==> src/rtl/synth_pkg.sv <==
// Shared definitions for the synthesizer voice path: datapath widths,
// allocator FSM state encoding and request op encoding.
package synth_pkg;

  localparam int C_REG_WIDTH  = 32;
  localparam int C_NOTE_WIDTH = 7;

  typedef enum logic [1:0] {
    ST_IDLE      = 2'd0,
    ST_LOOKUP    = 2'd1,
    ST_STEAL_GAP = 2'd2,
    ST_ASSIGN    = 2'd3
  } alloc_state_e;

  localparam logic OP_ON  = 1'b1;
  localparam logic OP_OFF = 1'b0;

endpackage

==> src/rtl/voice_allocator_lru_rank.sv <==
// Age ranking for the voice allocator: rank 0 is the most recently assigned
// voice, rank C_VOICES-1 the oldest (the steal victim).
module lru_rank #(
  parameter int C_VOICES = 4,
  parameter int IDX_W    = 2
) (
  input  logic                             clk,
  input  logic                             rst_n,
  input  logic                             upd,
  input  logic [IDX_W-1:0]                 tgt,
  output logic [C_VOICES-1:0][IDX_W-1:0]   rank,
  output logic [IDX_W-1:0]                 victim
);
  import synth_pkg::*;

  logic [C_VOICES-1:0][IDX_W-1:0] rank_q, rank_d;

  // Move-to-front: only voices younger than the target age by one step,
  // which keeps the ranks a permutation.
  always_comb begin
    rank_d = rank_q;
    if (upd) begin
      for (int v = 0; v < C_VOICES; v++) begin
        if (v == int'(tgt)) begin
          rank_d[v] = '0;
        end else if (rank_q[v] < rank_q[tgt]) begin
          rank_d[v] = rank_q[v] + 1'b1;
        end
      end
    end
  end

  always_comb begin
    victim = '0;
    for (int v = 0; v < C_VOICES; v++) begin
      if (rank_q[v] == IDX_W'(C_VOICES - 1)) begin
        victim = IDX_W'(v);
      end
    end
  end

  always_ff @(posedge clk) begin
    if (!rst_n) begin
      for (int v = 0; v < C_VOICES; v++) begin
        rank_q[v] <= IDX_W'(v);
      end
    end else begin
      rank_q <= rank_d;
    end
  end

  assign rank = rank_q;

endmodule

==> src/rtl/voice_allocator.sv <==
// Polyphonic voice allocator: maps note-on/off requests onto C_VOICES voice
// slices. `define VOICE_STEAL_EN to steal the oldest voice when all are busy;
// otherwise such note-ons are dropped.
module voice_allocator #(
  parameter int C_VOICES     = 4,
  parameter int C_REG_WIDTH  = synth_pkg::C_REG_WIDTH,
  parameter int C_NOTE_WIDTH = synth_pkg::C_NOTE_WIDTH,
  parameter int C_STEAL_LEN  = 16
) (
  input  logic                             Sys_clk,
  input  logic                             Syn_rst_n,
  input  logic                             Req_valid,
  output logic                             Req_ready,
  input  logic                             Req_on,
  input  logic [C_NOTE_WIDTH-1:0]          Req_note,
  input  logic [C_REG_WIDTH-1:0]           Req_freq,
  output logic [C_VOICES*C_REG_WIDTH-1:0]  Voice_freq,
  output logic [C_VOICES*C_NOTE_WIDTH-1:0] Voice_note,
  output logic [C_VOICES-1:0]              Voice_key,
  output logic                             Stolen,
  output logic                             Dropped
);
  import synth_pkg::*;

  localparam int IDX_W = (C_VOICES > 1) ? $clog2(C_VOICES) : 1;

  alloc_state_e                          state_q, state_d;
  logic                                  ready_q, ready_d;
  logic                                  pulse_q, pulse_d;
  logic                                  req_on_q, req_on_d;
  logic [C_NOTE_WIDTH-1:0]               req_note_q, req_note_d;
  logic [C_REG_WIDTH-1:0]                req_freq_q, req_freq_d;
  logic [IDX_W-1:0]                      tgt_q, tgt_d;
  logic [C_VOICES-1:0][C_REG_WIDTH-1:0]  voice_freq_q, voice_freq_d;
  logic [C_VOICES-1:0][C_NOTE_WIDTH-1:0] voice_note_q, voice_note_d;
  logic [C_VOICES-1:0]                   voice_key_q, voice_key_d;

  logic                                  hit, free_found;
  logic [IDX_W-1:0]                      hit_idx, free_idx, free_rank;
  logic [C_VOICES-1:0][IDX_W-1:0]        rank;
  logic [IDX_W-1:0]                      victim_idx;
  logic                                  rank_upd;

`ifdef VOICE_STEAL_EN
  localparam int CNT_W = $clog2(C_STEAL_LEN + 1);
  logic [CNT_W-1:0]                      cnt_q, cnt_d;
`else
  logic                                  unused_victim;
  assign unused_victim = ^victim_idx;
`endif

  lru_rank #(
    .C_VOICES (C_VOICES),
    .IDX_W    (IDX_W)
  ) u_lru_rank (
    .clk    (Sys_clk),
    .rst_n  (Syn_rst_n),
    .upd    (rank_upd),
    .tgt    (tgt_q),
    .rank   (rank),
    .victim (victim_idx)
  );

  // Free voice: highest rank among released voices; strict '>' keeps the
  // lower index on a tie.
  always_comb begin
    hit        = 1'b0;
    hit_idx    = '0;
    free_found = 1'b0;
    free_idx   = '0;
    free_rank  = '0;
    for (int v = 0; v < C_VOICES; v++) begin
      if (!hit && voice_key_q[v] && (voice_note_q[v] == req_note_q)) begin
        hit     = 1'b1;
        hit_idx = IDX_W'(v);
      end
      if (!voice_key_q[v] && (!free_found || (rank[v] > free_rank))) begin
        free_found = 1'b1;
        free_idx   = IDX_W'(v);
        free_rank  = rank[v];
      end
    end
  end

  always_comb begin
    state_d      = state_q;
    ready_d      = ready_q;
    pulse_d      = 1'b0;
    req_on_d     = req_on_q;
    req_note_d   = req_note_q;
    req_freq_d   = req_freq_q;
    tgt_d        = tgt_q;
    voice_freq_d = voice_freq_q;
    voice_note_d = voice_note_q;
    voice_key_d  = voice_key_q;
    rank_upd     = 1'b0;
`ifdef VOICE_STEAL_EN
    cnt_d        = cnt_q;
`endif
    unique case (state_q)
      ST_IDLE: begin
        if (Req_valid && ready_q) begin
          req_on_d   = Req_on;
          req_note_d = Req_note;
          req_freq_d = Req_freq;
          ready_d    = 1'b0;
          state_d    = ST_LOOKUP;
        end
      end
      ST_LOOKUP: begin
        if (req_on_q == OP_OFF) begin
          // Release only the gate; freq and note stay for the release tail.
          if (hit) voice_key_d[hit_idx] = 1'b0;
          ready_d = 1'b1;
          state_d = ST_IDLE;
        end else if (hit) begin
          tgt_d   = hit_idx;
          state_d = ST_ASSIGN;
        end else if (free_found) begin
          tgt_d   = free_idx;
          state_d = ST_ASSIGN;
        end else begin
`ifdef VOICE_STEAL_EN
          tgt_d                   = victim_idx;
          voice_key_d[victim_idx] = 1'b0;
          pulse_d                 = 1'b1;
          cnt_d                   = '0;
          state_d                 = ST_STEAL_GAP;
`else
          pulse_d = 1'b1;
          ready_d = 1'b1;
          state_d = ST_IDLE;
`endif
        end
      end
      ST_STEAL_GAP: begin
`ifdef VOICE_STEAL_EN
        if (cnt_q == CNT_W'(C_STEAL_LEN - 1)) begin
          state_d = ST_ASSIGN;
        end else begin
          cnt_d = cnt_q + 1'b1;
        end
`else
        ready_d = 1'b1;
        state_d = ST_IDLE;
`endif
      end
      ST_ASSIGN: begin
        voice_freq_d[tgt_q] = req_freq_q;
        voice_note_d[tgt_q] = req_note_q;
        voice_key_d[tgt_q]  = 1'b1;
        rank_upd            = 1'b1;
        ready_d             = 1'b1;
        state_d             = ST_IDLE;
      end
      default: begin
        ready_d = 1'b1;
        state_d = ST_IDLE;
      end
    endcase
  end

  always_ff @(posedge Sys_clk) begin
    if (!Syn_rst_n) begin
      state_q      <= ST_IDLE;
      ready_q      <= 1'b1;
      pulse_q      <= 1'b0;
      req_on_q     <= 1'b0;
      req_note_q   <= '0;
      req_freq_q   <= '0;
      tgt_q        <= '0;
      voice_freq_q <= '0;
      voice_note_q <= '0;
      voice_key_q  <= '0;
`ifdef VOICE_STEAL_EN
      cnt_q        <= '0;
`endif
    end else begin
      state_q      <= state_d;
      ready_q      <= ready_d;
      pulse_q      <= pulse_d;
      req_on_q     <= req_on_d;
      req_note_q   <= req_note_d;
      req_freq_q   <= req_freq_d;
      tgt_q        <= tgt_d;
      voice_freq_q <= voice_freq_d;
      voice_note_q <= voice_note_d;
      voice_key_q  <= voice_key_d;
`ifdef VOICE_STEAL_EN
      cnt_q        <= cnt_d;
`endif
    end
  end

  assign Req_ready  = ready_q;
  assign Voice_freq = voice_freq_q;
  assign Voice_note = voice_note_q;
  assign Voice_key  = voice_key_q;

  // One event pulse register serves whichever of Stolen/Dropped is live.
`ifdef VOICE_STEAL_EN
  assign Stolen  = pulse_q;
  assign Dropped = 1'b0;
`else
  assign Stolen  = 1'b0;
  assign Dropped = pulse_q;
`endif

endmodule

==> config.mk <==
export PLATFORM = ihp-sg13g2
export DESIGN_NAME = voice_allocator
export DESIGN_NICKNAME = d
export VERILOG_FILES = /design/src/rtl/synth_pkg.sv /design/src/rtl/voice_allocator_lru_rank.sv /design/src/rtl/voice_allocator.sv
export SDC_FILE = /design/constraint.sdc
export NUM_CORES = 1
export LEC_CHECK = 0
export ABC_AREA = 1
export BUFFER_PORTS_ARGS = -buffer_cell sg13g2_buf_2
export CORE_ASPECT_RATIO = 1.2
export CORE_UTILIZATION = 50
export CTS_BUF_LIST = sg13g2_buf_4 sg13g2_buf_8
export CTS_CLUSTER_DIAMETER = 150
export DETAILED_ROUTE_END_ITERATION = 10
export HOLD_SLACK_MARGIN = 0.12
export PLACE_DENSITY = 0.73
export SYNTH_ARGS = -nofsm -noshare
export SYNTH_HDL_FRONTEND = slang
export SYNTH_SLANG_ARGS = --single-unit
==> constraint.sdc <==
create_clock -name Sys_clk -period 3.5 [get_ports Sys_clk]
set_input_delay 0.525 -clock Sys_clk [delete_from_list [all_inputs] [get_ports Sys_clk]]
set_output_delay 0.525 -clock Sys_clk [all_outputs]
set_load 0.1 [all_outputs]
==> flow_summary.toml, run 1 <==
[yosys]
yosysSeqAreaShare = 0.6040
synth_top_area_frac = 0.6040
ys_types = 36
yosys_warnings = 1
ys_top_cells_by_area = "dfrbpq_1, a21oi_1, o21ai_1, buf_1, inv_1"
syn-mean-instance-area_um2 = 17.59
netlist_instances = 987
ys_ff_latch = 214
ys_top_cells_by_count = "a21oi_1, o21ai_1, dfrbpq_1"
synth_flop_cell = "dfrbpq_1"
yosys.area.top_type = "dfrbpq_1"
syn-cell-area_um2 = 17360

[critical_path]
critPathMaxFanout = 8
endpoint_kind = "flop"
rr_worst_depth = 8
r2r_end = "Voice_note[15]"
timing.rr.start = "state_q[0]"
startpoint = "state_q[0]"
crit_end = "Voice_note[15]"
worstPathArrival_ns = 1.92
reg2reg_setup_slack_ns = 1.73
required_ns = 3.65
timing_worst_setup_path_type = "reg2reg"
critPathLaunchType = "flop"

[floorplan]
start_util = 0.5114
die_h_um = 239.1
taps = 0
io_pins = 206
coreArea_um2 = 33950
die_area_um2 = 49040
fp-row-count = 53
die_x_um = 205.1

[routing]
avgViaCountPerCell = 5.707
wire_per_inst_um = 26.01
ant_nets = 0
vias = 8309
first_iter_violations = 551
post-route-drc-count = 0
firstDrtPassIters = 5
drt-total-wl_um = 37870

[sta]
fin_crit_ns = 1.771
hold_viol_final = 0
max_freq_mhz = 564.5
worst_pin_slew_ns = 0.3997
fin_crit_sh = 0.5061
holdWs_ns = 0.3304
slew_headroom = 0.8406
rsz0062_at_grt = "no"
drv_fanout = 0
skew_ns = 0.007979
finalSetupTns_ns = 0
finalSetupViolCount = 0
slew_violations = 0

[clock_tree]
cts_resized = 0
cts_setup_buffers = 0
clk_latency_ns = 0.27
htree_levels = 2
cts-root-buf = "buf_8"
cts_num_sinks = 214
clock_path_buffers = 3
clkTransAtPathRegs_ns = 0.04
cts-buffers-inserted = 32
cts_hold_repair.buffers = 0
cts_tree = "done"

[global_route]
grt_use_metal4 = 0.003482
grt-busiest-layer = "Metal2"
gr-total-overflow = 0
use_metal2 = 0.2628
antenna_found_initial = 0
grt_max_degree = 9
grt_pass1_vias = 8185
use_metal3 = 0.1506
grt_first_pass_wirelength_um = 58070
globalRouteTotalUtil = 0.1013

[placed_design]
gp_congestion = 0.5417
portBuffers = 204
dpl.hpwl_um = 30210
dpl_cell_area_um2 = 20730
dpl.cell_count = 1422

[run_status]
status = "completed"

[job]
maxCapViolCount = 0

[power_and_ir_drop]
power_density_nw_per_um2 = 232.6
power_mw = 5.003
vdd_ir_drop_max_v = 0.002986
leakagePower_nw = 878.0

[cells_and_area]
area_delta_synth_final_pct = 23.93
diodes = 0
fillers = 1793
drive_gt1_frac = 0.1896
instances_no_fill = 1456
fin_area_um2 = 21510
final_nets = 1499

[hold_path]
hold_path_class = "reg2reg"
worstHoldPathCells = 2
worst min-delay path by stage:
stage                    start               to  slack (ns)
2_1_floorplan         req_on_q         req_on_q        0.29
3_3_place_gp         Req_ready        Req_ready        0.32
3_5_place_dp    Voice_freq[59]   Voice_freq[59]        0.32
4_1_cts         Voice_freq[89]   Voice_freq[89]        0.33
5_1_grt        Voice_freq[104]  Voice_freq[104]        0.35
6_report        Voice_freq[62]   Voice_freq[62]        0.33
worst max-delay path, stage by stage, from the launching register on:
cell and delay (ns):
dfrbpq_1 0.21, nand2_1 0.25, nor2_1 0.31, buf_1 0.21, buf_1 0.19, buf_1 0.15
buf_1 0.17, o21ai_1 0.08, a21oi_1 0.07
layout by cell type (no fill, tap or decap), types with 4 or more instances in the layout:
master	netlist	layout
nor3_1	7	7
buf_2	8	207
xnor2_1	5	5
dfrbpq_1	214	214
nand3_1	13	13
nor2b_1	5	5
o21ai_1	218	218
buf_8	6	33
a22oi_1	7	7
tiehi	1	214
inv_4	5	5
a21oi_1	218	218
nand2_2	11	11
nand4_1	8	8
inv_1	67	67
nor4_1	7	7
nor2_1	35	35
nand2b_1	8	8
inv_2	3	4
nand2_1	47	47
buf_1	61	93
a21oi_2	5	5
sequential cells by signal (all words and copies together) (netlist names), 2 cells and up:
signal / count
Voice_key: 4
Voice_note: 28
state_q: 2
Voice_freq: 128
req_freq_q: 32
tgt_q: 2
req_note_q: 7
u_lru_rank.rank: 8
power by group:
group | total (mW) | internal, mW | switching (mW)
registers | 3.42 | 3.39 | 0.0283
clock network | 1.28 | 0.696 | 0.581
logic | 0.308 | 0.0786 | 0.229
total | 5.00 | 4.16 | 0.838
stage by stage:
stage | worst slack (ns) | util
after floorplan | 1.958 | -
after global placement | 1.715 | 0.6106
after detailed placement | 1.647 | 0.6106
after CTS | 1.740 | 0.6337
after global routing | 1.561 | 0.6337
final | 1.729 | 0.6337
per-layer routing:
metal   vias up  part of all wire  wire, um
Metal5        -                 0         0
Metal1     4302                 -         -
Metal4        0             0.039      1464
Metal2     3787              0.53     20230
Metal3      220              0.43     16180
cell type report:
type                            instances  area, um^2  share of cell area
Inverter                               77       477.2             0.02218
Tie cell                              215        1560             0.07254
Clock buffer                           33       778.4             0.03618
Clock inverter                          1       7.258           0.0003374
Timing Repair Buffer                  300        2553              0.1187
Sequential cell                       214       10480              0.4873
Multi-Input combinational cell        616        5652              0.2627
logic make-up (layout without fill, tap and decap cells):
| family | Yosys count | after routing | synth area share |
|---|---|---|---|
| other cells | 2 | 215 | 0.0008362 |
| buf+inv | 155 | 411 | 0.06962 |
| compound gates | 450 | 450 | 0.2381 |
| flops | 214 | 214 | 0.6040 |
| xor+xnor | 8 | 8 | 0.006690 |
| simple gates | 158 | 158 | 0.08080 |
Power figures use the tool's default switching activity.
==> inputs of run 2 (changes only) <==
==> constraint.sdc (replaced) <==
create_clock -name Sys_clk -period 1.7 [get_ports Sys_clk]
set_input_delay 0.255 -clock Sys_clk [delete_from_list [all_inputs] [get_ports Sys_clk]]
set_output_delay 0.255 -clock Sys_clk [all_outputs]
set_load 0.1 [all_outputs]
==> flow_summary.toml, run 2 (same netlist as run 1, synthesis figures left out) <==
[clock_tree]
clock_path_buffers = 3
cts-buffers-inserted = 32
cts_hold_repair.buffers = 0
cts_tree = "done"
clkTransAtPathRegs_ns = 0.03
cts_resized = 0
cts_num_sinks = 214
htree_levels = 2
cts-root-buf = "buf_8"
clk_latency_ns = 0.27
cts_setup_buffers = 0

[routing]
first_iter_violations = 545
drt-total-wl_um = 37760
vias = 8340
metal2_length_um = 20400
avgViaCountPerCell = 5.662
ant_nets = 0
wl_metal4_um = 1523
top_layer_used = "Metal4"
wl_metal3_um = 15840
post-route-drc-count = 0
wire_per_inst_um = 25.64
firstDrtPassIters = 5

[hold_path]
min_from = "Req_freq[1]"
hold_path_class = "in2reg"

[power_and_ir_drop]
leakagePower_nw = 864.3
vdd_ir_drop_max_v = 0.004562
power_density_nw_per_um2 = 475.7

[floorplan]
fp-row-count = 53
die_h_um = 239.1
die_x_um = 205.1
io_pins = 206
start_util = 0.5114
coreArea_um2 = 33950
die_area_um2 = 49040
taps = 0

[sta]
hold_viol_final = 0
max_freq_mhz = 683.0
skew_ns = 0.009006
drv_fanout = 0
worst_pin_slew_ns = 0.3502
rsz0062_at_grt = "no"
fin_crit_sh = 0.8613
finalSetupViolCount = 0
finalSetupTns_ns = 0
fin_crit_ns = 1.464
slew_headroom = 0.8603
slew_violations = 0

[global_route]
globalRouteTotalUtil = 0.1019
grt_pass1_vias = 8282
antenna_found_initial = 0
grt_max_degree = 9
gr-total-overflow = 0
grt_first_pass_wirelength_um = 58490

[cells_and_area]
mostFrequentLayoutCells = "o21ai_1, a21oi_1, dfrbpq_1, tiehi, buf_2"
drive_gt1_frac = 0.1921
largest_reg_flops = 128
utilization = 0.6390
final_nets = 1516
fillers = 1806
diodes = 0
area_delta_synth_final_pct = 24.96

[placed_design]
portBuffers = 204
gp_congestion = 0.5436
dpl.hpwl_um = 30530

[critical_path]
timing_worst_setup_path_type = "reg2reg"
critPathMaxFanout = 7
worstPathArrival_ns = 1.61
endpoint_kind = "flop"
critPathLaunchType = "flop"
startpoint = "req_note_q[1]"
required_ns = 1.84
timing.rr.start = "req_note_q[1]"

[job]
maxCapViolCount = 0

[run_status]
status = "completed"
## run 2: power breakdown
part | switching [mW] | internal [mW] | total (mW)
Clock | 1.21 | 1.43 | 2.64
Sequential | 0.0561 | 6.98 | 7.03
Combinational | 0.473 | 0.171 | 0.644
## run 2: area by class of cell
type,count,area [um^2],share of cell area
Sequential cell,214,10480,0.4833
Multi-Input combinational cell,616,5652,0.2606
Timing Repair Buffer,317,2732,0.1260
Tie cell,215,1560,0.07194
Clock buffer,33,778.4,0.03588
Inverter,77,477.2,0.02200
Clock inverter,1,7.258,0.0003346
## run 2: final timing paths
kind,slack [ns],cells after the start,end
worst max-delay path,0.24,12,tgt_q[0]
worst min-delay path,0.19,3,req_freq_q[1]
worst max register to register,0.24,12,tgt_q[0]
worst min register to register,0.33,2,Voice_freq[61]
## run 2: layer usage
metal | vias to the layer above | global-route usage
Metal1 | 4343 | -
Metal2 | 3755 | 0.2640
Metal3 | 242 | 0.1514
Metal4 | 0 | 0.003840
Metal5 | - | 0
## run 2: worst max-delay path, stage by stage (launching register included)
cell      delay (ns)
dfrbpq_1        0.27
inv_8           0.05
buf_1           0.14
a221oi_1        0.17
and3_1          0.14
a22oi_1         0.09
nand2b_2        0.07
nor2_2          0.06
nand2_2         0.05
nand2_2         0.08
nor2_2          0.09
a21oi_1         0.05
a21oi_2         0.07
## run 2: metrics by stage
step / cell area [um^2] / cells / hold slack (ns) / setup WS, ns / power (mW)
6_report: 21690 / 1473 / 0.1896 / 0.2358 / 10.32
5_1_grt: 21690 / 1473 / 0.1670 / 0.09548 / 10.62
4_1_cts: 21690 / 1473 / 0.1728 / 0.2663 / 10.34
3_5_place_dp: 20910 / 1439 / 0.3203 / 0.2800 / 7.731
3_3_place_gp: 20910 / 1439 / 0.3188 / 0.2807 / 7.721
2_1_floorplan: 18900 / 1200 / 0.2939 / 0.1578 / 7.565
==> inputs of run 3 (changes only) <==
--- a/config.mk
+++ b/config.mk
@@ -10,10 +10,10 @@
 export CORE_ASPECT_RATIO = 1.2
 export CORE_UTILIZATION = 50
 export CTS_BUF_LIST = sg13g2_buf_4 sg13g2_buf_8
-export CTS_CLUSTER_DIAMETER = 150
+export CTS_CLUSTER_DIAMETER = 30
 export DETAILED_ROUTE_END_ITERATION = 10
 export HOLD_SLACK_MARGIN = 0.12
-export PLACE_DENSITY = 0.73
+export PLACE_DENSITY = 0.76
 export SYNTH_ARGS = -nofsm -noshare
 export SYNTH_HDL_FRONTEND = slang
 export SYNTH_SLANG_ARGS = --single-unit
==> constraint.sdc (replaced) <==
create_clock -name Sys_clk -period 1.2 [get_ports Sys_clk]
set_input_delay 0.18 -clock Sys_clk [delete_from_list [all_inputs] [get_ports Sys_clk]]
set_output_delay 0.18 -clock Sys_clk [all_outputs]
set_load 0.1 [all_outputs]
==> flow_summary.toml, run 3 (same netlist as run 1, synthesis figures left out) <==
[run_status]
status = "complete, but fails checks"
violations = "setup timing"

[sta]
skew_ns = 0.01003
fin_crit_sh = 1.113
worst_pin_slew_ns = 0.2464
finalSetupTns_ns = -1.229
rsz0062_at_grt = "yes"
finalSetupViolCount = 18
drv_fanout = 0
hold_viol_final = 0
slew_headroom = 0.9017
fin_ws_ns = -0.1361
slew_violations = 0
max_freq_mhz = 748.5
fin_crit_ns = 1.336
holdWs_ns = 0.1516

[job]
maxCapViolCount = 0

[critical_path]
critPathLaunchType = "flop"
timing_worst_setup_path_type = "reg2reg"
required_ns = 1.37
critPathMaxFanout = 5
endpoint_kind = "flop"
worstPathArrival_ns = 1.51

[clock_tree]
cts_num_sinks = 214
clkTransAtPathRegs_ns = 0.03
clock_path_buffers = 3
cts_tree = "done"
clk_latency_ns = 0.29
cts-buffers-inserted = 65
htree_levels = 3
cts-root-buf = "buf_8"

[placed_design]
dpl_cell_area_um2 = 22190
dp_slack_ns = -0.1475
portBuffers = 204
gp_congestion = 0.5665
dpl.cell_count = 1555
dpl.hpwl_um = 32740

[cells_and_area]
utilization = 0.7645
final_nets = 1734
fin_area_um2 = 25950
mostFrequentLayoutCells = "buf_2, o21ai_1, tiehi, a21oi_1, dfrbpq_1"
mostFrequentLayoutCell = "buf_2"
drive_gt1_frac = 0.3014
diodes = 0
area_delta_synth_final_pct = 49.50
largest_reg_flops = 128
instances_no_fill = 1735

[power_and_ir_drop]
power_mw = 18.77
vdd_ir_drop_max_v = 0.02853
power_density_nw_per_um2 = 723.4
leakagePower_nw = 726.7

[routing]
post-route-drc-count = 0
wire_per_inst_um = 25.61
vias = 9625
avgViaCountPerCell = 5.548
first_iter_violations = 785
ant_nets = 0
firstDrtPassIters = 5
drt-total-wl_um = 44430

[global_route]
grt_first_pass_wirelength_um = 66300
grt_max_degree = 9
grt_pass1_vias = 9446
globalRouteTotalUtil = 0.1157
gr-total-overflow = 0
antenna_found_initial = 0

[floorplan]
start_util = 0.5114
taps = 0
coreArea_um2 = 33950
die_h_um = 239.1
io_pins = 206
fp-row-count = 53
die_area_um2 = 49040
die_x_um = 205.1

[hold_path]
hold_path_class = "in2reg"
## run 3: cell types whose count changed in the layout (fill, tap and decap cells not counted), sizes merged
cell / change
buf: +192
dlygate4sd3: +38
inv: +32
## run 3: area by class of cell
| class | instances | area, um^2 |
|---|---|---|
| sequential | 214 | 10560 |
| fill | 1383 | 7994 |
| inverter | 77 | 493.5 |
| multi-input combinational | 616 | 5862 |
| tie | 215 | 1560 |
| timing repair buffer | 502 | 5351 |
| clock inverter | 33 | 284.9 |
| clock buffer | 78 | 1840 |
## run 3: worst paths after layout
check | slack (ns) | to | cells past startpoint | startpoint
setup / recovery | -0.14 | tgt_q[1] | 12 | req_note_q[1]
hold / removal | 0.15 | req_note_q[4] | 3 | Req_note[4]
setup reg to reg | -0.14 | tgt_q[1] | 12 | req_note_q[1]
hold reg to reg | 0.33 | Voice_freq[26] | 2 | Voice_freq[26]
## run 3: power breakdown
part,switching (mW),internal (mW)
combinational,0.786,0.457
clock,2.61,4.94
sequential,0.0659,9.91
total,3.46,15.3
## run 3: repair_timing
item,in CTS,in global routing
setup buffers,10,23
setup endpoints to repair,102,163
resized for setup,39,87
hold buffers,37,1
pin swaps,19,42
hold endpoints to repair,39,1
gates cloned,0,0
## run 3: worst max-delay path, cell delays in order (launching register included)
cell	delay, ns
dfrbpq_2	0.20
buf_2	0.08
buf_2	0.08
o21ai_1	0.14
nor4_2	0.07
a22oi_1	0.13
nand2b_2	0.08
nor2_2	0.10
nand2_2	0.07
nand2_2	0.07
nor2_2	0.05
a21oi_1	0.09
a21oi_2	0.04
## run 3: per-layer routing
metal   track usage  vias to the layer above  wire, um
Metal4     0.003572                        6      2575
Metal5            0                        -        45
Metal2       0.3123                     4375     24550
Metal1            -                     4840         -
Metal3       0.1628                      404     17260
